==> config.mk <==
export PLATFORM = ihp-sg13g2
export DESIGN_NAME = serial_product_collector
export DESIGN_NICKNAME = d
export VERILOG_FILES = /design/src/rtl/serial_product_collector.sv
export SDC_FILE = /design/constraint.sdc
export NUM_CORES = 1
export LEC_CHECK = 0
export BUFFER_PORTS_ARGS = -buffer_cell sg13g2_buf_4
export CORE_ASPECT_RATIO = 0.75
export CORE_MARGIN = 24
export CORE_UTILIZATION = 48
export CTS_BUF_LIST = sg13g2_buf_8 sg13g2_buf_16
export DETAILED_ROUTE_END_ITERATION = 10
export PLACE_DENSITY = 0.73
export SLEW_MARGIN = 15
export SYNTH_ARGS = -nofsm -noshare
export SYNTH_HDL_FRONTEND = slang
export SYNTH_SLANG_ARGS = --single-unit
==> constraint.sdc <==
create_clock -name clk -period 1.25 [get_ports clk]
set_clock_uncertainty 0.1 [all_clocks]
set_input_delay 0.125 -clock clk [delete_from_list [all_inputs] [get_ports clk]]
set_output_delay 0.125 -clock clk [all_outputs]
set_load 0.01 [all_outputs]
==> src/rtl/serial_product_collector.sv <==
// Assembles the LSB-first serial product stream of the shift-add multiplier into
// a parallel word and offers it on a valid/ready handshake with overrun tracking.
//
// state   | meaning
// --------+-----------------------------------------------------------------
// IDLE    | no frame open; ser_valid ignored, waiting for start
// COLLECT | frame open; each ser_valid cycle shifts one product bit in
module serial_product_collector #(
    parameter int n          = 32,
    parameter int FRAME_BITS = 2 * n,
    localparam int CW        = $clog2(FRAME_BITS + 1)
) (
    input  logic              clk,
    input  logic              rst_n,
    input  logic              start,
    input  logic              ser_in,
    input  logic              ser_valid,
    output logic [2*n-1:0]    product,
    output logic              prod_valid,
    input  logic              prod_ready,
    output logic              busy,
    output logic              overrun,
    output logic [CW-1:0]     bit_count
);

    typedef enum logic {
        IDLE    = 1'b0,
        COLLECT = 1'b1
    } state_t;

    localparam logic [CW-1:0] LAST_BIT = CW'(FRAME_BITS - 1);

    state_t                  state, state_nx;
    logic [FRAME_BITS-1:0]   sr, sr_nx, sr_shift, sr_top;
    logic [2*n-1:0]          prod_nx, prod_load;
    logic [CW-1:0]           cnt_nx;
    logic                    pv_nx, ov_nx;
    logic                    shift_en, frame_done, xfer;

    always_ff @(posedge clk or negedge rst_n) begin
        if (!rst_n) begin
            state      <= IDLE;
            sr         <= '0;
            product    <= '0;
            prod_valid <= 1'b0;
            overrun    <= 1'b0;
            bit_count  <= '0;
        end else begin
            state      <= state_nx;
            sr         <= sr_nx;
            product    <= prod_nx;
            prod_valid <= pv_nx;
            overrun    <= ov_nx;
            bit_count  <= cnt_nx;
        end
    end

    // New bit enters at the top so the first bit received lands in bit 0
    // once FRAME_BITS bits have been shifted through.
    always_comb begin
        sr_top                 = '0;
        sr_top[FRAME_BITS-1]   = ser_in;
        sr_shift               = sr_top | (sr >> 1);
        prod_load              = '0;
        prod_load[FRAME_BITS-1:0] = sr_shift;
    end

    assign shift_en   = (state == COLLECT) && ser_valid && !start;
    assign frame_done = shift_en && (bit_count == LAST_BIT);
    assign xfer       = prod_valid && prod_ready;
    assign busy       = (state == COLLECT);

    always_comb begin
        state_nx = state;
        sr_nx    = sr;
        cnt_nx   = bit_count;
        prod_nx  = product;
        pv_nx    = prod_valid;
        ov_nx    = overrun;

        if (xfer) begin
            pv_nx = 1'b0;
        end

        // start outranks a completing frame: the frame in flight is discarded
        if (start) begin
            state_nx = COLLECT;
            sr_nx    = '0;
            cnt_nx   = '0;
            ov_nx    = 1'b0;
        end else if (shift_en) begin
            sr_nx = sr_shift;
            if (frame_done) begin
                state_nx = IDLE;
                cnt_nx   = '0;
                if (!prod_valid || prod_ready) begin
                    prod_nx = prod_load;
                    pv_nx   = 1'b1;
                end else begin
                    ov_nx = 1'b1;
                end
            end else begin
                cnt_nx = bit_count + CW'(1);
            end
        end
    end

endmodule
==> impl_metrics.env, run 1 <==
export IMPL_status="complete, but fails checks"
export IMPL_violations="max-fanout violations, negative setup slack"
export IMPL_worstPathArrival_ns=1.41
export IMPL_clock_root_buffer="buf_8"
export IMPL_core_sq_um=20300
export IMPL_dp_hpwl_um=13300
export IMPL_dr_pass1_iters=4
export IMPL_routed_via_density=5.83
export IMPL_grt_overflow=0
export IMPL_end_kind="flip-flop"
export IMPL_die_w_um=216
export IMPL_drv_cap=0
export IMPL_final_fill_count=876
export IMPL_grt_usage_pct=6.58
export IMPL_antenna_found_initial=0
export IMPL_insertion_delay_ns=0.36
export IMPL_tritoncts="built"
export IMPL_synth_top_flop_cell="dfrbpq_1"
export IMPL_dp_cells=585
export IMPL_drv_fanout=1
export IMPL_stdcell_count=651
export IMPL_drt_initial_drc_count=181
export IMPL_wl_per_cell_um=27.9
export IMPL_relSlewSlack_pct=90.5
export IMPL_finalCritPeriodShare_pct=101
export IMPL_startpoint_type="flip-flop"
export IMPL_ys_seq_area_share_pct=66.0
export IMPL_ys_types=20
export IMPL_taps=0
export IMPL_max_freq_ghz=0.792
export IMPL_yosys_area_share_xor_xnor_pct=0.857
export IMPL_yosys_area_share_simple_pct=11.2
export IMPL_finalWirelength_um=18100
export IMPL_cts_sinks=137
export IMPL_p_per_area_nw_per_um2=853
export IMPL_cts_made_buffers=49
export IMPL_synth_avg_cell_area_sq_um=22.4
export IMPL_path_class="flip-flop to flip-flop"
export IMPL_gp_congestion=0.489
export IMPL_syn_inst=454
export IMPL_rsz0062_at_grt="true"
export IMPL_diodes=0
export IMPL_drc=0
export IMPL_total_power_mw=11.5
export IMPL_htreeDepth=5
export IMPL_syn_area_sq_um=10200
export IMPL_synthToLayoutAreaGrowth_pct=32.9
export IMPL_placed_cell_area_sq_um=11600
export IMPL_ant_nets=0
export IMPL_synth_nets=460
export IMPL_start_util_pct=50.0
export IMPL_tightest_slew_ns=0.238
export IMPL_finalSetupTns_ns=-0.0610
export IMPL_port_buffer_count=79
export IMPL_ys_warn_count=1
export IMPL_postLayoutCellArea_sq_um=13500
export IMPL_synthMuxAreaShare_pct=11.5
export IMPL_setup_violations_final=11
export IMPL_num_vias=3798
export IMPL_grt_first_pass_wirelength_um=28800
export IMPL_io_pins=80
export IMPL_nets=650
export IMPL_dieHeight_um=174
export IMPL_min_path_type="input port to flip-flop"
export IMPL_p_leak_nw=555
export IMPL_drive_gt1_share_pct=25.3
export IMPL_grt_max_degree=17
export IMPL_fin_crit_ns=1.26
export IMPL_max_vdd_ir_drop_uv=15900
export IMPL_fp_dieArea_sq_um=37600
export IMPL_finalWorstSetupSlack_ns=-0.0128
export IMPL_cts_buffer_depth=3
export IMPL_synth_seq_cells=137
export IMPL_std_cell_rows=32
export IMPL_timing_hold_ws_ns=0.0480
export IMPL_cp_required_ns=1.39
export IMPL_synth_compound_area_share_pct=5.84
export IMPL_crit_fanout=8
export IMPL_grt_pass1_vias=4207
export IMPL_synth_comb_area_leader="multiplexers"
export IMPL_maxSlewViolCount=0
export IMPL_finalHoldViolations=0
export IMPL_clk_pin_slew_ns=0.03
## worst paths after layout
| check | depth (start not counted) | start | end | slack, ns |
|---|---|---|---|---|
| hold reg to reg | 2 | overrun | overrun | 0.19 |
| min in group asynchronous | 3 | rst_n | sr[61] | 0.38 |
| max in group asynchronous | 4 | rst_n | product[17] | 0.29 |
| setup reg to reg | 7 | bit_count[0] | product[40] | -0.01 |
| hold / removal | 6 | ser_valid | overrun | 0.05 |
| setup / recovery | 7 | bit_count[0] | product[40] | -0.01 |
## synth_stat cells, types with 2 or more instances
cell	count	area, sq um
nand2_1	130	943
mux2_1	60	1090
inv_1	2	10.9
buf_1	22	160
nor3_1	3	27.2
buf_16	6	272
xor2_1	3	43.5
dfrbpq_1	137	6710
xnor2_1	3	43.5
mux2_2	4	79.8
nand2b_1	3	27.2
a21oi_1	64	581
nand4_1	2	21.8
nor2_1	9	65.3
## sequential cells by signal (all words and copies together), names as in the netlist
signal / flops
bit_count: 7
busy: 1
overrun: 1
prod_valid: 1
product: 64
sr: 63
## repair_timing
| item | CTS | global route |
|---|---|---|
| setup buffers | 2 | 2 |
| pin swaps | 3 | 3 |
| hold buffers | 4 | 0 |
| hold endpoints to repair | 26 | 0 |
| endpoints found under the setup margin | 52 | 52 |
| resized for setup | 11 | 7 |
## routing by layer
layer / GRT usage, % / routed length (um) / up-vias
Metal5: 0 / 0 / -
Metal1: - / - / 2016
Metal4: 0.162 / 367 / 0
Metal2: 15.8 / 9570 / 1729
Metal3: 10.9 / 8200 / 53
## cells in the final DEF (no fill, tap or decap), types with 3 or more instances in the layout
| cell | n |
|---|---|
| mux2_2 | 4 |
| mux2_1 | 60 |
| dlygate4sd3_1 | 4 |
| xnor2_1 | 3 |
| nor2_1 | 9 |
| buf_4 | 85 |
| buf_16 | 21 |
| xor2_1 | 3 |
| dfrbpq_1 | 134 |
| nand2b_1 | 3 |
| buf_1 | 57 |
| a21oi_1 | 64 |
| nor3_1 | 3 |
| dfrbpq_2 | 3 |
| buf_2 | 7 |
| inv_1 | 11 |
| buf_8 | 43 |
| nand2_1 | 130 |
## report_power, final
group | switching (mW) | internal (mW)
combinational | 0.145 | 0.0758
sequential | 0.00419 | 5.95
clock | 1.55 | 3.81
total | 1.69 | 9.83
## stage by stage
stage / utilization (%) / setup WS [ns]
2_1_floorplan: - / -0.0825
3_3_place_gp: 57.3 / -0.0666
3_5_place_dp: 57.3 / -0.0946
4_1_cts: 65.8 / -0.0275
5_1_grt: 66.5 / -0.0541
6_report: 66.5 / -0.0128
## area by class of cell
| class | instances | area, sq um | area share, % |
|---|---|---|---|
| multi-input combinational | 286 | 2990 | 22.1 |
| sequential | 137 | 6720 | 49.7 |
| inverter | 2 | 10.9 | 0.0806 |
| clock inverter | 9 | 49.0 | 0.363 |
| clock buffer | 49 | 1500 | 11.1 |
| timing repair buffer | 168 | 2240 | 16.6 |
## worst max-delay path: stages (launching register included)
cell	delay (ns)
dfrbpq_2	0.18
nand4_1	0.16
nor4_2	0.14
nand3b_1	0.11
buf_4	0.12
buf_8	0.10
buf_8	0.09
mux2_1	0.13
## cell families (layout without fill, tap and decap cells)
logic type             after synthesis  in the layout
XOR/XNOR                             6              6
flip-flops                         137            137
AND/OR/NAND/NOR                    151            151
multiplexers                        64             64
AO/OA/AOI/OAI                       65             65
buffers and inverters               31            228
No activity file was read; power rests on OpenSTA's default activity.
==> inputs of run 2 (changes only) <==
Settings changed: PLACE_DENSITY 0.73 to 0.74, SLEW_MARGIN 15 to 20.
==> run 2 against run 1 <==
Against the previous run:
- the run ends with max-fanout violations unresolved
- critical path depth unchanged
- fmax is 1.7% higher
- final area is essentially flat
- combinational power about the same
- cell count up 1.4%
- non-clock buffer count grew 9
- register-to-register slack gained 0.02 ns
==> impl_metrics.env, run 2 (synthesis results as in run 1) <==
export IMPL_core_sq_um=20300
export IMPL_diodes=0
export IMPL_synthToLayoutAreaGrowth_pct=32.8
export IMPL_preCtsSetupSlack_ns=-0.131
export IMPL_grt_max_degree=17
export IMPL_max_vdd_ir_drop_uv=11700
export IMPL_routed_via_density=5.93
export IMPL_drv_fanout=1
export IMPL_clock_root_buffer="buf_8"
export IMPL_drive_gt1_share_pct=24.8
export IMPL_cts_made_buffers=49
export IMPL_std_cell_rows=32
export IMPL_timing_hold_ws_ns=0.0325
export IMPL_antenna_found_initial=0
export IMPL_intPower_mw=9.83
export IMPL_tritoncts="built"
export IMPL_clock_power_share_pct=46.5
export IMPL_fin_util_pct=66.4
export IMPL_finalSetupTns_ns=0
export IMPL_p_per_area_nw_per_um2=854
export IMPL_finalCritPeriodShare_pct=99.3
export IMPL_io_pins=80
export IMPL_finalHoldViolations=0
export IMPL_htreeDepth=5
export IMPL_port_buffer_count=79
export IMPL_cts_buffer_depth=3
export IMPL_maxSlewViolCount=0
export IMPL_fp_dieArea_sq_um=37600
export IMPL_cts_sinks=137
export IMPL_wl_per_cell_um=28.0
export IMPL_fin_crit_ns=1.24
export IMPL_rsz0062_at_grt="true"
export IMPL_min_path_type="input port to flip-flop"
export IMPL_gp_congestion=0.499
export IMPL_metal4_usage_pct=0
export IMPL_die_w_um=216
export IMPL_clk_pin_slew_ns=0.02
export IMPL_startpoint_type="flip-flop"
export IMPL_status="complete, but fails checks"
export IMPL_grt_overflow=0
export IMPL_dieHeight_um=174
export IMPL_switching_share_pct=14.8
export IMPL_top_register="product"
export IMPL_final_cell_mix="134 x dfrbpq_1, 130 x nand2_1, 83 x buf_4"
export IMPL_drv_cap=0
export IMPL_num_vias=3912
export IMPL_path_class="flip-flop to flip-flop"
export IMPL_nets=659
export IMPL_violations="max-fanout violations"
export IMPL_tightest_slew_ns=0.223
export IMPL_insertion_delay_ns=0.36
export IMPL_grt_pass1_vias=4130
export IMPL_drt_initial_drc_count=218
export IMPL_p_leak_nw=549
export IMPL_setup_violations_final=0
export IMPL_largest_reg_flops=64
export IMPL_combinationalPowerShare_pct=1.9
export IMPL_finalWirelength_um=18500
export IMPL_drc=0
export IMPL_cp_required_ns=1.39
export IMPL_metal3_usage_pct=10.9
export IMPL_busiest_layer="Metal2"
export IMPL_grt_usage_pct=6.68
export IMPL_start_util_pct=50.0
export IMPL_crit_fanout=8
export IMPL_finalWorstSetupSlack_ns=0.00843
export IMPL_max_freq_ghz=0.805
export IMPL_power_switching_mw=1.70
export IMPL_end_kind="flip-flop"
export IMPL_ant_nets=0
export IMPL_largest_registers="product x64, sr x63, bit_count x7"
export IMPL_taps=0
export IMPL_relSlewSlack_pct=91.1
export IMPL_dr_pass1_iters=4
export IMPL_pwr_share_seq_pct=51.6
export IMPL_grt_first_pass_wirelength_um=29000
export IMPL_final_common_cell="dfrbpq_1"
export IMPL_gr_usage_metal2_pct=16.5
export IMPL_dp_hpwl_um=13400
export IMPL_worstPathArrival_ns=1.38
export IMPL_final_fill_count=897
[run 2: layout make-up]
cell class              count  area (sq um)  area share (%)
clock inverters             9          49.0           0.363
clock buffers              49          1500            11.1
flip-flops and latches    137          6720            49.8
inverters                   2          10.9          0.0806
multi-input cells         286          3000            22.2
repair buffers            177          2220            16.4
[run 2: per-layer routing]
layer   vias up  routed length [um]
Metal1     2042                   -
Metal2     1789                9720
Metal3       76                8330
Metal4        5                 383
Metal5        -                  26
[run 2: metrics by stage]
stage	instances	instance area [sq um]	power, mW
floorplan	454	10200	6.06
global placement	593	11600	6.20
detailed placement	593	11600	6.20
CTS	662	13500	11.6
global route	660	13500	11.8
finish	660	13500	11.5
[run 2: critical path, stage by stage (launching register included)]
cell and delay, ns:
dfrbpq_2 0.18, nand4_1 0.15, nor4_2 0.14, nand3b_1 0.12
buf_4 0.11, buf_8 0.10, buf_16 0.09, mux2_1 0.13
[run 2: power by group through the flow]
stage / sequential, mW / combinational [mW] / clock, mW
after floorplan: 6.00 / 0.0608 / 0
after global placement: 6.00 / 0.200 / 0
after detailed placement: 6.00 / 0.207 / 0
after CTS: 5.95 / 0.220 / 5.42
after global routing: 5.95 / 0.242 / 5.66
final: 5.95 / 0.219 / 5.36
[run 2: final timing paths]
path                                    from      endpoint  slack, ns  cells past startpoint
worst max-delay path            bit_count[0]   product[50]      0.008                      7
worst min register to register       overrun       overrun       0.18                      2
max in group asynchronous              rst_n   product[52]       0.39                      4
min in group asynchronous              rst_n   product[50]       0.36                      3
worst max register to register  bit_count[0]   product[50]      0.008                      7
worst min-delay path               ser_valid  bit_count[0]       0.03                      4
[run 2: timing repair]
action / CTS / global route
hold buffers: 4 / 0
setup buffers: 7 / 2
cloned: 0 / 0
setup endpoints to repair: 49 / 67
pin swaps: 3 / 3
endpoints found under the hold margin: 30 / 0
gates resized for setup: 18 / 4
==> inputs of run 3 (changes only) <==
Settings changed: ABC_CLOCK_PERIOD_IN_PS from default to 1250, PLACE_DENSITY 0.74 to 0.82.
==> run 3 against run 2 <==
Against the previous run:
- the flow still finishes with violations (max-fanout violations)
- critical endpoint is now product[26]
- global-route usage is 0.16 points lower
- non-clock buffer count is 6 lower
- cell count is 0.91% lower
- worst hold slack worse by 0.013 ns
- clock power hardly changed
- sequential power hardly changed
- combinational power hardly changed
- sequential share of layout area is 0.087 points lower
- total power is 0.22% higher
- critical path depth stayed put
==> impl_metrics.env, run 3 (synthesis results as in run 1) <==
export IMPL_cp_slowest_cell="dfrbpq_2"
export IMPL_end_kind="flip-flop"
export IMPL_setup_violations_final=0
export IMPL_rr_worst_depth=7
export IMPL_finalWirelength_um=18300
export IMPL_cts_buffer_depth=3
export IMPL_cts_made_buffers=49
export IMPL_dr_pass1_iters=4
export IMPL_worstPathArrival_ns=1.38
export IMPL_wl_per_cell_um=28.0
export IMPL_tightest_slew_ns=0.234
export IMPL_nets=653
export IMPL_crit_fanout=7
export IMPL_final_cell_mix="134 x dfrbpq_1, 130 x nand2_1, 84 x buf_4"
export IMPL_grt_overflow=0
export IMPL_p_leak_nw=555
export IMPL_drt_initial_drc_count=241
export IMPL_worst_r2r_endpoint="product[26]"
export IMPL_critPathTopFamily="simple AND/OR/NAND/NOR gates"
export IMPL_clock_root_buffer="buf_8"
export IMPL_final_fill_count=872
export IMPL_r2r_slack_ns=0.02
export IMPL_path_class="flip-flop to flip-flop"
export IMPL_antenna_found_initial=0
export IMPL_status="complete, but fails checks"
export IMPL_die_w_um=216
export IMPL_startpoint_type="flip-flop"
export IMPL_slowest_delay_ns=0.18
export IMPL_dieHeight_um=174
export IMPL_fp_dieArea_sq_um=37600
export IMPL_clk_pin_slew_ns=0.02
export IMPL_top_register="product"
export IMPL_largest_registers="product x64, sr x63, bit_count x7"
export IMPL_io_pins=80
export IMPL_total_power_mw=11.6
export IMPL_taps=0
export IMPL_insertion_delay_ns=0.36
export IMPL_gp_congestion=0.505
export IMPL_core_sq_um=20300
export IMPL_min_path_type="input port to flip-flop"
export IMPL_rsz0062_at_grt="true"
export IMPL_dp_hpwl_um=13100
export IMPL_drive_gt1_share_pct=25.7
export IMPL_finalWorstSetupSlack_ns=0.0191
export IMPL_r2r_start="bit_count[1]"
export IMPL_finalCritPeriodShare_pct=98.5
export IMPL_grt_max_degree=17
export IMPL_relSlewSlack_pct=90.7
export IMPL_tritoncts="built"
export IMPL_port_buffer_count=79
export IMPL_p_per_area_nw_per_um2=855
export IMPL_drv_cap=0
export IMPL_synthToLayoutAreaGrowth_pct=33.0
export IMPL_whs_path_depth=4
export IMPL_cts_sinks=137
export IMPL_grt_first_pass_wirelength_um=28800
export IMPL_preCtsSetupSlack_ns=-0.0686
export IMPL_htreeDepth=5
export IMPL_drv_fanout=1
export IMPL_num_vias=3868
export IMPL_finalHoldViolations=0
export IMPL_final_common_cell="dfrbpq_1"
export IMPL_worst_path_buf_inv=3
export IMPL_diodes=0
export IMPL_start_util_pct=50.0
export IMPL_grt_usage_pct=6.52
export IMPL_drc=0
export IMPL_finalSetupTns_ns=0
export IMPL_layout_area_seq_sq_um=6720
export IMPL_maxSlewViolCount=0
export IMPL_grt_pass1_vias=4168
export IMPL_cp_required_ns=1.40
export IMPL_hp_start="ser_valid"
export IMPL_routed_via_density=5.91
export IMPL_fin_crit_ns=1.23
export IMPL_multi_input_area_sq_um=2990
export IMPL_std_cell_rows=32
export IMPL_crit_chain="nand4_1 -> nor4_2 -> nand3b_1 -> buf_4 -> buf_8 -> buf_2 -> mux2_2"
export IMPL_largest_reg_flops=64
export IMPL_violations="max-fanout violations"
export IMPL_ant_nets=0
export IMPL_hold_end="bit_count[0]"
export IMPL_max_freq_ghz=0.812
export IMPL_max_vdd_ir_drop_uv=21800
==> run 3: cell type report <==
cell class	instances	share of cell area (%)
Multi-Input combinational cell	286	22.1
Timing Repair Buffer	171	16.7
Clock inverter	9	0.362
Clock buffer	49	11.1
Sequential cell	137	49.7
Inverter	2	0.0805
==> run 3: how the worst max path moves through the flow <==
| stage | start | to | slack (ns) | cells past startpoint |
|---|---|---|---|---|
| global route | bit_count[1] | product[9] | -0.03 | 7 |
| finish | bit_count[1] | product[26] | 0.02 | 7 |
| global placement | ser_valid | product[52] | -0.03 | 7 |
| CTS | bit_count[1] | product[43] | -0.02 | 7 |
| detailed placement | ser_valid | product[49] | -0.07 | 7 |
| floorplan | bit_count[0] | product[0] | -0.08 | 6 |
==> run 3: metrics by stage <==
step	area [sq um]	util, %	hold WS [ns]	std cells
floorplan	10200	-	0.122	454
global placement	11600	57.0	0.179	585
detailed placement	11600	57.0	0.196	585
CTS	13300	65.7	0.0118	651
global route	13500	66.5	0.0204	654
finish	13500	66.5	0.0195	654
==> run 3: per-layer routing <==
layer	wire length (um)	vias to the layer above	track usage [%]
Metal5	0	-	0
Metal4	186	0	0
Metal3	8250	42	10.5
Metal2	9860	1798	16.2
Metal1	-	2028	-
==> run 3: timing repair <==
item / in CTS / in global routing
gates resized for setup: 15 / 14
setup buffers: 4 / 3
setup endpoints to repair: 39 / 66
hold endpoints to repair: 14 / 0
hold buffers: 4 / 0
pin swaps: 3 / 3
==> run 3: report_power, final <==
group          total [mW]  switching (mW)  internal (mW)
registers            5.95         0.00359           5.95
clock network        5.39            1.58           3.81
logic               0.220           0.146         0.0736
total                11.6            1.73           9.83
==> run 3: worst reg2reg max path, stage by stage, from the launching register on <==
cell	delay, ns
dfrbpq_2	0.18
nand4_1	0.15
nor4_2	0.14
nand3b_1	0.11
buf_4	0.11
buf_8	0.09
buf_2	0.10
mux2_2	0.14
